File: src/rtl/dm_arb_pkg.sv
// Shared definitions for the data-memory access arbiter.
//   state_t     : arbiter transaction phase (IDLE -> ACCESS -> RESP)
//   PORT_CPU    : id of the CPU load/store requester
//   PORT_DBG    : id of the debug/DMA loader requester
//   DEF_ADDR_W  : default word-address width (DM address[11:2])
//   DEF_DATA_W  : default data width
//   port_onehot : converts a 1-bit port id into a 2-bit one-hot grant vector
package dm_arb_pkg;

    typedef enum logic [1:0] {
        IDLE   = 2'd0,
        ACCESS = 2'd1,
        RESP   = 2'd2
    } state_t;

    localparam logic PORT_CPU = 1'b0;
    localparam logic PORT_DBG = 1'b1;

    localparam int DEF_ADDR_W = 10;
    localparam int DEF_DATA_W = 32;

    function automatic logic [1:0] port_onehot(input logic id);
        return id ? 2'b10 : 2'b01;
    endfunction

endpackage

File: src/rtl/rr_arb2.sv
// Two-way round-robin picker (purely combinational).
//   valid [1:0] in  : request lines, bit 0 = CPU port, bit 1 = debug port
//   ptr         in  : preferred port when both request
//   gnt   [1:0] out : one-hot grant, all zero when nobody requests
//   id          out : id of the winning port (PORT_CPU when nobody requests)
// The pointer itself lives in the parent so it only advances on a real grant.
module rr_arb2
    import dm_arb_pkg::*;
(
    input  logic [1:0] valid,
    input  logic       ptr,
    output logic [1:0] gnt,
    output logic       id
);

    always_comb begin
        id  = PORT_CPU;
        gnt = 2'b00;
        if (valid == 2'b11) begin
            id = ptr;
        end else if (valid[1]) begin
            id = PORT_DBG;
        end else begin
            id = PORT_CPU;
        end
        if (|valid) begin
            gnt = port_onehot(id);
        end
    end

endmodule

File: src/rtl/dm_access_arbiter.sv
// Shares the single-port data memory between the CPU load/store unit (port 0)
// and the debug/DMA loader (port 1). One transaction in flight, three cycles
// per transaction: grant in IDLE, memory access in ACCESS, response in RESP.
//   clk, rst_n                       : clock, synchronous active-low reset
//   reqN_valid/we/addr/wdata         : request command, held until reqN_ready
//   reqN_ready                       : combinational accept, only in IDLE
//   respN_valid                      : one-cycle completion pulse
//   respN_rdata                      : read data (holds last value otherwise)
//   dm_wr, dm_addr, dm_din           : registered controls to the DM
//   dm_dout                          : DM read data, one cycle after address
//   busy                             : high while a transaction is in flight
//   grant_id                         : owner of the current/last transaction
module dm_access_arbiter
    import dm_arb_pkg::*;
#(
    parameter int ADDR_W = DEF_ADDR_W,
    parameter int DATA_W = DEF_DATA_W
) (
    input  logic              clk,
    input  logic              rst_n,

    input  logic              req0_valid,
    input  logic              req0_we,
    input  logic [ADDR_W-1:0] req0_addr,
    input  logic [DATA_W-1:0] req0_wdata,
    output logic              req0_ready,
    output logic              resp0_valid,
    output logic [DATA_W-1:0] resp0_rdata,

    input  logic              req1_valid,
    input  logic              req1_we,
    input  logic [ADDR_W-1:0] req1_addr,
    input  logic [DATA_W-1:0] req1_wdata,
    output logic              req1_ready,
    output logic              resp1_valid,
    output logic [DATA_W-1:0] resp1_rdata,

    output logic              dm_wr,
    output logic [ADDR_W-1:0] dm_addr,
    output logic [DATA_W-1:0] dm_din,
    input  logic [DATA_W-1:0] dm_dout,

    output logic              busy,
    output logic              grant_id
);

    // Per-port views of the request/response ports, index = port id.
    logic [1:0]             req_valid;
    logic [1:0]             req_we;
    logic [1:0][ADDR_W-1:0] req_addr;
    logic [1:0][DATA_W-1:0] req_wdata;
    logic [1:0]             req_ready;
    logic [1:0][DATA_W-1:0] resp_rdata;

    assign req_valid = {req1_valid, req0_valid};
    assign req_we    = {req1_we, req0_we};
    assign req_addr  = {req1_addr, req0_addr};
    assign req_wdata = {req1_wdata, req0_wdata};

    // Transaction state
    state_t              state_reg;
    logic                rr_ptr_reg;
    logic                op_write_reg;   // kind of the in-flight transaction
    logic                grant_id_reg;
    logic                busy_reg;
    logic                dm_wr_reg;
    logic [ADDR_W-1:0]   dm_addr_reg;
    logic [DATA_W-1:0]   dm_din_reg;
    logic [1:0]          resp_valid_reg;

    // Arbitration
    logic [1:0] arb_gnt;
    logic       arb_id;

    rr_arb2 u_rr_arb2 (
        .valid (req_valid),
        .ptr   (rr_ptr_reg),
        .gnt   (arb_gnt),
        .id    (arb_id)
    );

    always_ff @(posedge clk) begin
        if (!rst_n) begin
            state_reg      <= IDLE;
            rr_ptr_reg     <= PORT_CPU;
            op_write_reg   <= 1'b0;
            grant_id_reg   <= PORT_CPU;
            busy_reg       <= 1'b0;
            dm_wr_reg      <= 1'b0;
            dm_addr_reg    <= '0;
            dm_din_reg     <= '0;
            resp_valid_reg <= 2'b00;
        end else begin
            resp_valid_reg <= 2'b00;
            case (state_reg)
                IDLE: begin
                    if (|arb_gnt) begin
                        dm_wr_reg    <= req_we[arb_id];
                        dm_addr_reg  <= req_addr[arb_id];
                        dm_din_reg   <= req_wdata[arb_id];
                        op_write_reg <= req_we[arb_id];
                        grant_id_reg <= arb_id;
                        rr_ptr_reg   <= ~arb_id;
                        busy_reg     <= 1'b1;
                        state_reg    <= ACCESS;
                    end
                end
                ACCESS: begin
                    // The DM commits the write / latches dout at this edge;
                    // the response is raised for the following cycle.
                    dm_wr_reg                    <= 1'b0;
                    resp_valid_reg[grant_id_reg] <= 1'b1;
                    state_reg                    <= RESP;
                end
                RESP: begin
                    busy_reg  <= 1'b0;
                    state_reg <= IDLE;
                end
                default: begin
                    dm_wr_reg <= 1'b0;
                    busy_reg  <= 1'b0;
                    state_reg <= IDLE;
                end
            endcase
        end
    end

    // Per-port ready and read-data path. During a read response the DM's own
    // output register already holds the data, so it is forwarded directly and
    // copied into the hold register so the value persists after the pulse.
    for (genvar gi = 0; gi < 2; gi++) begin : g_port
        logic [DATA_W-1:0] hold_reg;
        logic              rd_resp;

        assign rd_resp = resp_valid_reg[gi] && !op_write_reg;

        always_ff @(posedge clk) begin
            if (!rst_n) begin
                hold_reg <= '0;
            end else if (rd_resp) begin
                hold_reg <= dm_dout;
            end
        end

        assign req_ready[gi]  = rst_n && (state_reg == IDLE) && arb_gnt[gi];
        assign resp_rdata[gi] = rd_resp ? dm_dout : hold_reg;
    end

    assign req0_ready  = req_ready[0];
    assign req1_ready  = req_ready[1];
    assign resp0_valid = resp_valid_reg[0];
    assign resp1_valid = resp_valid_reg[1];
    assign resp0_rdata = resp_rdata[0];
    assign resp1_rdata = resp_rdata[1];

    assign dm_wr    = dm_wr_reg;
    assign dm_addr  = dm_addr_reg;
    assign dm_din   = dm_din_reg;
    assign busy     = busy_reg;
    assign grant_id = grant_id_reg;

endmodule

File: config.mk
export PLATFORM = asap7
export DESIGN_NAME = dm_access_arbiter
export DESIGN_NICKNAME = d
export VERILOG_FILES = /design/src/rtl/dm_arb_pkg.sv /design/src/rtl/rr_arb2.sv /design/src/rtl/dm_access_arbiter.sv
export SDC_FILE = /design/constraint.sdc
export NUM_CORES = 1
export LEC_CHECK = 0
export BUFFER_PORTS_ARGS = -buffer_cell BUFx2_ASAP7_75t_R
export CORE_MARGIN = 2
export CORE_UTILIZATION = 50
export CORNER = TC
export DETAILED_ROUTE_END_ITERATION = 12
export HOLD_SLACK_MARGIN = 8.0
export PLACE_DENSITY = 0.8
export SKIP_CTS_REPAIR_TIMING = 1
export SLEW_MARGIN = 20
export SYNTH_ARGS = -nofsm -noshare
export SYNTH_HDL_FRONTEND = slang
export SYNTH_HIERARCHICAL = 1
export SYNTH_MINIMUM_KEEP_SIZE = 0
export SYNTH_SLANG_ARGS = --single-unit
File: constraint.sdc
# times in ps, capacitances in fF
create_clock -name clk -period 295 [get_ports clk]
set_input_delay 29.5 -clock clk [delete_from_list [all_inputs] [get_ports clk]]
set_output_delay 29.5 -clock clk [all_outputs]
set_load 1 [all_outputs]
# Word level (Yosys, flattened, before mapping)
# Index checks and enable logic that the tools add are counted.
# classes
bitwise,3
order_cmp,3
n_reduce_logical,14
n_eq_ne,4
n_mux,20
# op_table
cell,count
32-bit two-way mux,4
10-bit two-way mux,2
2-bit AND reduction,4
1-bit two-way mux,7
1-bit logical AND,6
2-bit two-way mux,3
2-bit equality test (second input constant),2
1-bit by 2-bit less-than comparator with 1-bit output (second input constant),2
1-bit case mux with 2 select lines,2
2-bit case mux with 2 select lines,1
2-bit OR reduction,2
1-bit inverter,3
2-bit by 1-bit equality test with 1-bit output (second input constant),1
2-bit logical NOT,1
2-bit != test (second input constant),1
1-bit demux with 1-bit select,1
1-bit >= comparator (second input constant),1
1-bit logical NOT,1
# word_totals
elab_cells,55
regBits,115
out_inout_bits,113

# Depth between registers and ports, before layout
# Gate-level depths: netlist of the first run.
# depth
word_depth,7
depth_mapped,8
depth_no_buf,5

# Hierarchy
# The synthesis of the first run kept the hierarchy.
# modules_own_cells
mod,instances,cells_each,seq_area_each_um2,area_per_inst_um2
dm_access_arbiter,1,670,33.534,83.514
rr_arb2,1,4,0.000,0.350

# Worst setup path before layout of the first run
# OpenSTA, ideal clock, no wires.
# synth_timing
path_type,flip-flop to flip-flop
start,reg rr_ptr_reg
end,reg dm_addr_reg[2] (netlist: dm_addr[2])
setup_slack_ps,30.3
t_arrival_ps,257.9
path_stages_with_launch,9
path_buffers,3
synth_period_minus_slack_ps,264.7
path_cell_list,DFFHQNx1 INVx1 OA21x2 BUFx2 OA211x2 BUFx6f BUFx12f OR2x2 OA211x2
# synth_via
elab_chain_len,5
elab_cells_between_ends,7
# synth_lines
element,line,text
"start, declared",dm_access_arbiter.sv:62,logic rr_ptr_reg;
"start signal, assigned",dm_access_arbiter.sv:103,rr_ptr_reg <= ~arb_id;
1-bit two-way mux,rr_arb2.sv:19,if (valid == 2'b11) begin
named net arb_id,dm_access_arbiter.sv:73,logic arb_id;
2-bit two-way mux,dm_arb_pkg.sv:23,return id ? 2'b10 : 2'b01;
2-bit two-way mux,rr_arb2.sv:26,if (|valid) begin
named net arb_gnt[1],dm_access_arbiter.sv:72,logic [1:0] arb_gnt;
2-bit OR reduction,dm_access_arbiter.sv:97,if (|arb_gnt) begin
2-bit AND reduction (no source line),n/a,
"end signal, assigned",dm_access_arbiter.sv:99,dm_addr_reg <= req_addr[arb_id];
"end, declared",dm_access_arbiter.sv:67,logic [ADDR_W-1:0] dm_addr_reg;
# The timed path passes the listed nets, and every way through them passes these cells. The select of a mux whose other input is x is not followed.
# A chain may end at the register's enable or synchronous reset.

# Worst setup path in the final report of the first run
# layout_timing
start,reg op_write_reg
end,out resp1_rdata[14]
# layout_via
elab_chain_len,3
# layout_lines
element,line,text
"start, declared",dm_access_arbiter.sv:63,logic op_write_reg;
"start signal, assigned",dm_access_arbiter.sv:101,op_write_reg <= req_we[arb_id];
1-bit logical NOT,dm_access_arbiter.sv:135,assign rd_resp = resp_valid_reg[gi] && !op_write_reg;
1-bit logical AND,dm_access_arbiter.sv:135,
32-bit two-way mux,n/a,
"end, declared",dm_access_arbiter.sv:36,"output logic [DATA_W-1:0] resp1_rdata,"
# No other way between the ends.

==> Flow_metrics.wiki, run 1 <==
{| class="wikitable"
! Metric !! Value
|-
| Part of the Yosys area used for sequential elements || 40.0%
|-
| Power per cell area || between 10,000 and 15,000 nW/um^2
|-
| Clock input transition at the sequential cells of the worst setup and hold paths || 15 ps
|-
| Termination of the worst setup path || resp1_rdata[14]
|-
| Path type of the worst min-delay path || in2reg
|-
| Result of the run || finished with violations
|-
| Detailed-route wire length || about 2400 microns
|-
| Antenna violation net count after detailed routing || 0
|-
| Iter 0 DRT Violations || roughly 200
|-
| Clk_skew || ~4.2 ps
|-
| Post-layout instance area || ~120 sq um
|-
| Area share of the largest cell type after synthesis || 40.0%
|-
| Antenna diode instance count || 0
|-
| Largest driver fanout on the critical path || 16
|-
| Total congestion overflow after global routing || 0
|-
| Fraction of power consumed by sequential logic || approximately 36%
|-
| Post-Synthesis Net Count || 796
|-
| Cell area after placement || slightly above 100 sq um
|-
| Worst-case vdd ir drop || roughly 4.0 mV
|-
| Chip Height || 17.0 microns
|-
| Utilization after layout || 72.6%
|-
| Clock latency of the later-clocked register in the worst-skew pair || approximately 81 ps
|-
| CTS Root Buffer Type || BUFx4_ASAP7_75t_R
|-
| Post-synthesis instance area || approximately 84 sq um
|-
| R2R Setup Slk || between 30 and 40 ps
|-
| Unrepaired setup endpoints after global routing || true
|-
| Standard-cell rows || 47
|-
| Number of cells traversed by the worst register-to-register path || 7
|-
| Overall via count from detail_route || ~7,500
|-
| Clock tree buffer depth || 2
|-
| Yosys warning total || 33
|-
| Flops & latches, synth || about 120
|-
| Period minus WS final || a little over 300 ps
|-
| Max Slew Vio Count || 0
|-
| Synth area leaders || DFFHQNx1_ASAP7_75t_R (40%), OR2x2_ASAP7_75t_R (11%), AOI21x1_ASAP7_75t_R (9.0%)
|-
| Total die area || between 200 and 300 sq um
|-
| Switching power share of the total || between 20 and 25%
|-
| Drt via density || 6.71
|-
| Synthesized instance count || a little under 700
|-
| Area Overhead vs Synth || 41.3%
|-
| Final setup vio count || 64
|-
| WL per Instance || between 2 and 2.5 microns
|-
| Violations in the final reports || negative setup slack
|-
| Effective utilization at floorplan || around half
|-
| Synthesized area divided by synthesized cell count || between 0.1 and 0.15 sq um
|-
| Total GRT Usage || under 10%
|-
| Comb pwr share || 25.0%
|-
| Fraction of final layout cells sized beyond drive strength 1 || ~67%
|-
| CP Data Required Time || between 200 and 300 ps
|-
| Die Span X || 17.0 microns
|-
| Core region area || roughly 160 sq um
|-
| Internal power consumption || between 1 and 1.5 mW
|-
| Worst hold slack after final layout || roughly 13 ps
|-
| Critical Setup Path Class || reg2out
|-
| Net switching component of the power || 0.370 mW
|-
| # H-tree levels || 4
|-
| Number of top-level pins || around 240
|-
| Final hold violation count || 0
|-
| Layout net count || around 1,100
|-
| Number of search-and-repair iterations in the first detailed-routing pass || 4
|-
| Flip-flop count of the largest register after layout || 64
|-
| Total Power Consumption || roughly 1.5 mW
|-
| Kind of start point of the critical path || flop
|-
| Wire length of the first global-routing pass || between 3000 and 4000 microns
|-
| Non-filler instance count after layout || between 1,000 and 1,500
|-
| Final setup slack of the worst path || -14.3 ps
|-
| Highest Clock Rate || approximately 3.2 GHz
|-
| Max-slew headroom at the worst pin || between 60% and 70%
|-
| Max-cap viol count || 0
|-
| Number of sinks handled by clock tree synthesis || 115
|-
| Gp weighted congestion || between 0.5 and 0.6
|-
| Clk network pwr share || roughly 39%
|-
| RR Endpoint || dm_addr[5]
|-
| Filler cell count in the final layout || 732
|-
| Number of distinct standard cells referenced by the synthesized netlist || 15
|-
| Detailed-route DRC error count || 0
|-
| Number of global-route vias before repair || between 6,000 and 7,000
|-
| Placed cell count || ~960
|-
| Standby leakage power || ~120 nW
|-
| Setup WS pre-CTS || 37.0 ps
|-
| Worst reg2reg path startpoint || rr_ptr_reg
|-
| PortBufs || about 230
|-
| Critical Path AT || 280 ps
|-
| Critical path capture point type || output port
|-
| Setup tns final || -623 ps
|-
| Pin slew with the least headroom to its limit || between 100 and 150 ps
|-
| Part of the cycle the worst path needs || 105%
|-
| Most area-hungry cell type in the Yosys netlist || DFFHQNx1_ASAP7_75t_R
|-
| TritonCTS buffer count || 17
|-
| Final HPWL from detailed placement || roughly 1700 microns
|-
| Crit path from || op_write_reg
|-
| Largest net degree at the start of global routing || 66
|-
| CTS tree || done
|}
-- cell type report --
class,instances,area (sq um),share of cell area (%)
Clock buffer,29,5.66,4.77
Clock inverter,3,0.219,0.185
Inverter,52,2.32,1.96
Multi-Input combinational cell,449,43.8,37.0
Sequential cell,115,33.6,28.3
Tap cell,94,2.74,2.31
Timing Repair Buffer,376,30.2,25.5
-- worst max-delay path, stage by stage, from the launching register on --
cell and delay [ps]:
DFFHQNx3_ASAP7_75t_R 75, BUFx12f_ASAP7_75t_R 28, BUFx10_ASAP7_75t_R 31, AOI21x1_ASAP7_75t_R 19, OR2x2_ASAP7_75t_R 24, BUFx2_ASAP7_75t_R 18
-- cells by family (layout without fill, tap and decap cells) --
| group | Yosys count | count (layout) | synth area share (%) |
|---|---|---|---|
| AND/OR/NAND/NOR | 226 | 226 | 23.6 |
| AO/OA/AOI/OAI | 223 | 223 | 28.4 |
| buffers and inverters | 110 | 460 | 8.08 |
| flip-flops | 115 | 115 | 40.0 |
-- power groups by stage --
| stage | combinational [mW] | sequential [mW] | clock (mW) |
|---|---|---|---|
| global route | 0.389 | 0.532 | 0.608 |
| detailed placement | 0.313 | 0.544 | 0 |
| CTS | 0.313 | 0.531 | 0.591 |
| global placement | 0.308 | 0.544 | 0 |
| finish | 0.373 | 0.531 | 0.588 |
| floorplan | 0.230 | 0.542 | 0 |
-- worst min-delay path by stage --
stage	from	to	slack, ps	cells past startpoint
final	req1_wdata[29]	dm_din[29]	13	4
after global routing	req1_wdata[29]	dm_din[29]	8	4
after CTS	dm_dout[24]	g_port[1].hold_reg[24]	-13	3
after detailed placement	grant_id	resp_valid_reg[0]	61	1
after global placement	grant_id	resp_valid_reg[0]	61	1
after floorplan	rst_n	state_reg[1]	36	1
-- layout by cell type (no fill, tap or decap) --
cell type,netlist,final
BUFx4f_ASAP7_75t_R,0,4
INVx1_ASAP7_75t_R,51,49
BUFx6f_ASAP7_75t_R,1,5
BUFx3_ASAP7_75t_R,0,29
INVx2_ASAP7_75t_R,1,3
AND3x1_ASAP7_75t_R,67,65
AO21x1_ASAP7_75t_R,44,44
BUFx8_ASAP7_75t_R,0,1
NAND2x1_ASAP7_75t_R,3,3
OAI21x1_ASAP7_75t_R,2,2
BUFx24_ASAP7_75t_R,0,1
DFFHQNx1_ASAP7_75t_R,115,114
AND2x2_ASAP7_75t_R,49,49
AOI21x1_ASAP7_75t_R,65,65
INVx3_ASAP7_75t_R,0,3
BUFx4_ASAP7_75t_R,0,2
BUFx16f_ASAP7_75t_R,0,3
BUFx10_ASAP7_75t_R,0,24
OA211x2_ASAP7_75t_R,47,47
DFFHQNx3_ASAP7_75t_R,0,1
OA21x2_ASAP7_75t_R,65,65
OR2x2_ASAP7_75t_R,107,107
AND3x4_ASAP7_75t_R,0,2
BUFx12f_ASAP7_75t_R,1,5
BUFx2_ASAP7_75t_R,56,331
-- layer usage --
layer	part of all wire, %	routed length (microns)	vias up	global-route usage, %
M7	0	0	-	0
M6	0	0	0	0
M5	6.4	152	0	4.46
M4	17	397	154	7.09
M1	-	-	2934	-
M2	34	801	3821	16.9
M3	43	1030	598	14.4
-- synth_stat cells --
master and number:
AND2x2_ASAP7_75t_R 49, AND3x1_ASAP7_75t_R 67, AO21x1_ASAP7_75t_R 44, AOI21x1_ASAP7_75t_R 65, BUFx12f_ASAP7_75t_R 1, BUFx2_ASAP7_75t_R 56
BUFx6f_ASAP7_75t_R 1, DFFHQNx1_ASAP7_75t_R 115, INVx1_ASAP7_75t_R 51, INVx2_ASAP7_75t_R 1, NAND2x1_ASAP7_75t_R 3, OA211x2_ASAP7_75t_R 47
OA21x2_ASAP7_75t_R 65, OAI21x1_ASAP7_75t_R 2, OR2x2_ASAP7_75t_R 107
No activity file was read; power rests on OpenSTA's default activity.
==> run 2, diff against run 1 <==
--- a/config.mk
+++ b/config.mk
@@ -11,6 +11,7 @@
 export CORNER = TC
 export DETAILED_ROUTE_END_ITERATION = 12
 export HOLD_SLACK_MARGIN = 8.0
+export MAX_ROUTING_LAYER = M5
 export PLACE_DENSITY = 0.8
 export SKIP_CTS_REPAIR_TIMING = 1
 export SLEW_MARGIN = 20
==> constraint.sdc (replaced) <==
# times in ps, capacitances in fF
create_clock -name clk -period 295 [get_ports clk]
set_input_delay 59 -clock clk [delete_from_list [all_inputs] [get_ports clk]]
set_output_delay 59 -clock clk [all_outputs]
set_load 1 [all_outputs]
==> Flow_metrics.wiki, run 2 (synthesized netlist as in run 1, its figures left out) <==
{| class="wikitable"
! Metric !! Value
|-
| Pin slew with the least headroom to its limit || 123 ps (about the same)
|-
| Total congestion overflow after global routing || 0 (unchanged)
|-
| TritonCTS buffer count || 17 (unchanged)
|-
| Wire length of the first global-routing pass || 3190 microns (was 3180 microns)
|-
| Worst reg2reg path startpoint || rr_ptr_reg (unchanged)
|-
| Detailed-route wire length || 2140 microns (was 2380 microns)
|-
| Number of cells on the worst hold path || 3 (was 4)
|-
| Overall via count from detail_route || 6,727 (was 7,507)
|-
| Violations in the final reports || negative setup slack (unchanged)
|-
| Largest net degree at the start of global routing || 66 (unchanged)
|-
| Area Overhead vs Synth || 30.9% (was 41.3%)
|-
| Path type of the worst min-delay path || in2reg (unchanged)
|-
| Iter 0 DRT Violations || 160 (was 198)
|-
| Drt via density || 6.69 (was 6.71)
|-
| WL per Instance || 2.13 microns (about the same)
|-
| # H-tree levels || 4 (unchanged)
|-
| Placed cell count || 960 (was 962)
|-
| Total Power Consumption || 1.42 mW (was 1.49 mW)
|-
| Kind of start point of the critical path || flop (unchanged)
|-
| Highest Clock Rate || 2.90 GHz (was 3.23 GHz)
|-
| Number of global-route vias before repair || 6,457 (was 6,335)
|-
| Standard-cell rows || 47 (unchanged)
|-
| Min-Delay Startpoint || dm_dout[17] (was req1_wdata[29])
|-
| Most common cell after layout, fill and taps aside || BUFx2_ASAP7_75t_R (unchanged)
|-
| Largest driver fanout on the critical path || 33 (was 16)
|-
| Clock input transition at the sequential cells of the worst setup and hold paths || 14 ps (was 15 ps)
|-
| CTS Root Buffer Type || BUFx4_ASAP7_75t_R (unchanged)
|-
| Clock tree buffer depth || 2 (unchanged)
|-
| Gp weighted congestion || 0.606 (was 0.562)
|-
| Total GRT Usage || 11.3% (was 8.59%)
|-
| Max-cap viol count || 0 (unchanged)
|-
| Worst-case vdd ir drop || 4.09 mV (was 4.01 mV)
|-
| Number of cells traversed by the worst register-to-register path || 7 (unchanged)
|-
| PortBufs || 234 (unchanged)
|-
| Unrepaired setup endpoints after global routing || true (unchanged)
|-
| Flip-flop count of the largest register after layout || 64 (unchanged)
|-
| Effective utilization at floorplan || 51.4% (unchanged)
|-
| R2R Setup Slk || 18 ps (was 31 ps)
|-
| Chip Height || 17.0 microns (unchanged)
|-
| Die Span X || 17.0 microns (unchanged)
|-
| Clock latency of the later-clocked register in the worst-skew pair || 81 ps (about the same)
|-
| Antenna diode instance count || 0 (unchanged)
|-
| Core region area || 163 sq um (unchanged)
|-
| Power per cell area || 12,900 nW/um^2 (was 12,600 nW/um^2)
|-
| Max-slew headroom at the worst pin || 61.6% (was 61.5%)
|-
| Final HPWL from detailed placement || 1640 microns (was 1650 microns)
|-
| Total die area || 287 sq um (unchanged)
|-
| Setup tns final || -2686 ps (was -623 ps)
|-
| Part of the cycle the worst path needs || 117% (was 105%)
|-
| Standby leakage power || 116 nW (was 125 nW)
|-
| Max Slew Vio Count || 0 (unchanged)
|-
| Result of the run || finished with violations (unchanged)
|-
| Number of sinks handled by clock tree synthesis || 115 (unchanged)
|-
| Number of top-level pins || 235 (unchanged)
|-
| RR Endpoint || dm_wr (was dm_addr[5])
|-
| Layout net count || 1,020 (was 1,133)
|-
| Setup WS pre-CTS || 23.6 ps (was 37.0 ps)
|-
| CP Data Required Time || 236 ps (was 266 ps)
|-
| Period minus WS final || 345 ps (was 309 ps)
|-
| Final hold violation count || 0 (unchanged)
|-
| Utilization after layout || 67.3% (was 72.6%)
|-
| Final setup vio count || 64 (unchanged)
|-
| Critical Path AT || 286 ps (was 280 ps)
|-
| Clk_skew || 3.73 ps (was 4.19 ps)
|-
| M4 Use GR || 7.00% (was 7.09%)
|-
| Critical Setup Path Class || reg2out (unchanged)
|-
| Busiest grt layer || M2 (unchanged)
|-
| Antenna violation net count after detailed routing || 0 (unchanged)
|-
| Non-filler instance count after layout || 1,005 (was 1,118)
|-
| GRT M2 Usage || 17.4% (was 16.9%)
|-
| Fraction of final layout cells sized beyond drive strength 1 || 62.6% (was 66.6%)
|-
| CTS tree || done (unchanged)
|-
| Number of search-and-repair iterations in the first detailed-routing pass || 4 (unchanged)
|-
| Detailed-route DRC error count || 0 (unchanged)
|-
| Terminating pin of the worst hold path || g_port[1].hold_reg[17] (was dm_din[29])
|-
| Final setup slack of the worst path || -49.7 ps (was -14.3 ps)
|-
| M3 routing resource usage after global routing || 14.8% (was 14.4%)
|-
| Critical path capture point type || output port (unchanged)
|-
| Highest-count cells in the layout ignoring fill and taps || BUFx2_ASAP7_75t_R (202), DFFHQNx1_ASAP7_75t_R (114), OR2x2_ASAP7_75t_R (107) (was BUFx2_ASAP7_75t_R (331), DFFHQNx1_ASAP7_75t_R (114), OR2x2_ASAP7_75t_R (107))
|}
run 2: report_power, final:
| part | internal [mW] | switching (mW) | leakage (nW) |
|---|---|---|---|
| Sequential | 0.519 | 0.0125 | 25.7 |
| Clock | 0.352 | 0.192 | 7.80 |
| Combinational | 0.187 | 0.153 | 83.0 |
run 2: area by class of cell:
type                       instances  area [sq um]
clock buffer                      27          5.07
clock inverter                     5         0.365
fill                             864          53.3
inverter                          52          2.33
multi-input combinational        449          43.8
sequential                       115          33.6
tap                               94          2.74
timing repair buffer             263          21.9
run 2: worst max path at each step:
stage,start,to,depth (start not counted)
after global routing,resp_valid_reg[0],resp0_rdata[23],5
after floorplan,req0_valid,dm_addr[2],8
final,op_write_reg,resp0_rdata[1],5
after global placement,op_write_reg,resp1_rdata[29],4
after CTS,op_write_reg,resp1_rdata[29],4
after detailed placement,req0_valid,dm_din[13],7
run 2: worst max-delay path, cell delays in order, from the launching register on:
cell and delay [ps]:
DFFHQNx3_ASAP7_75t_R 74, BUFx6f_ASAP7_75t_R 27, BUFx12f_ASAP7_75t_R 23, AND3x1_ASAP7_75t_R 26, OR2x2_ASAP7_75t_R 24, BUFx3_ASAP7_75t_R 19
run 2: stage by stage:
step                      hold WS [ps]  instance area, sq um
after floorplan                   58.3                  83.9
after global placement            59.0                   101
after detailed placement          61.3                   101
after CTS                         15.8                   107
after global routing              13.7                   110
final                             19.0                   110
run 2: layer usage:
metal	vias up	wire length, microns
M6	0	0
M1	2708	-
M5	0	154
M7	-	0
M4	149	348
M2	3398	757
M3	472	881
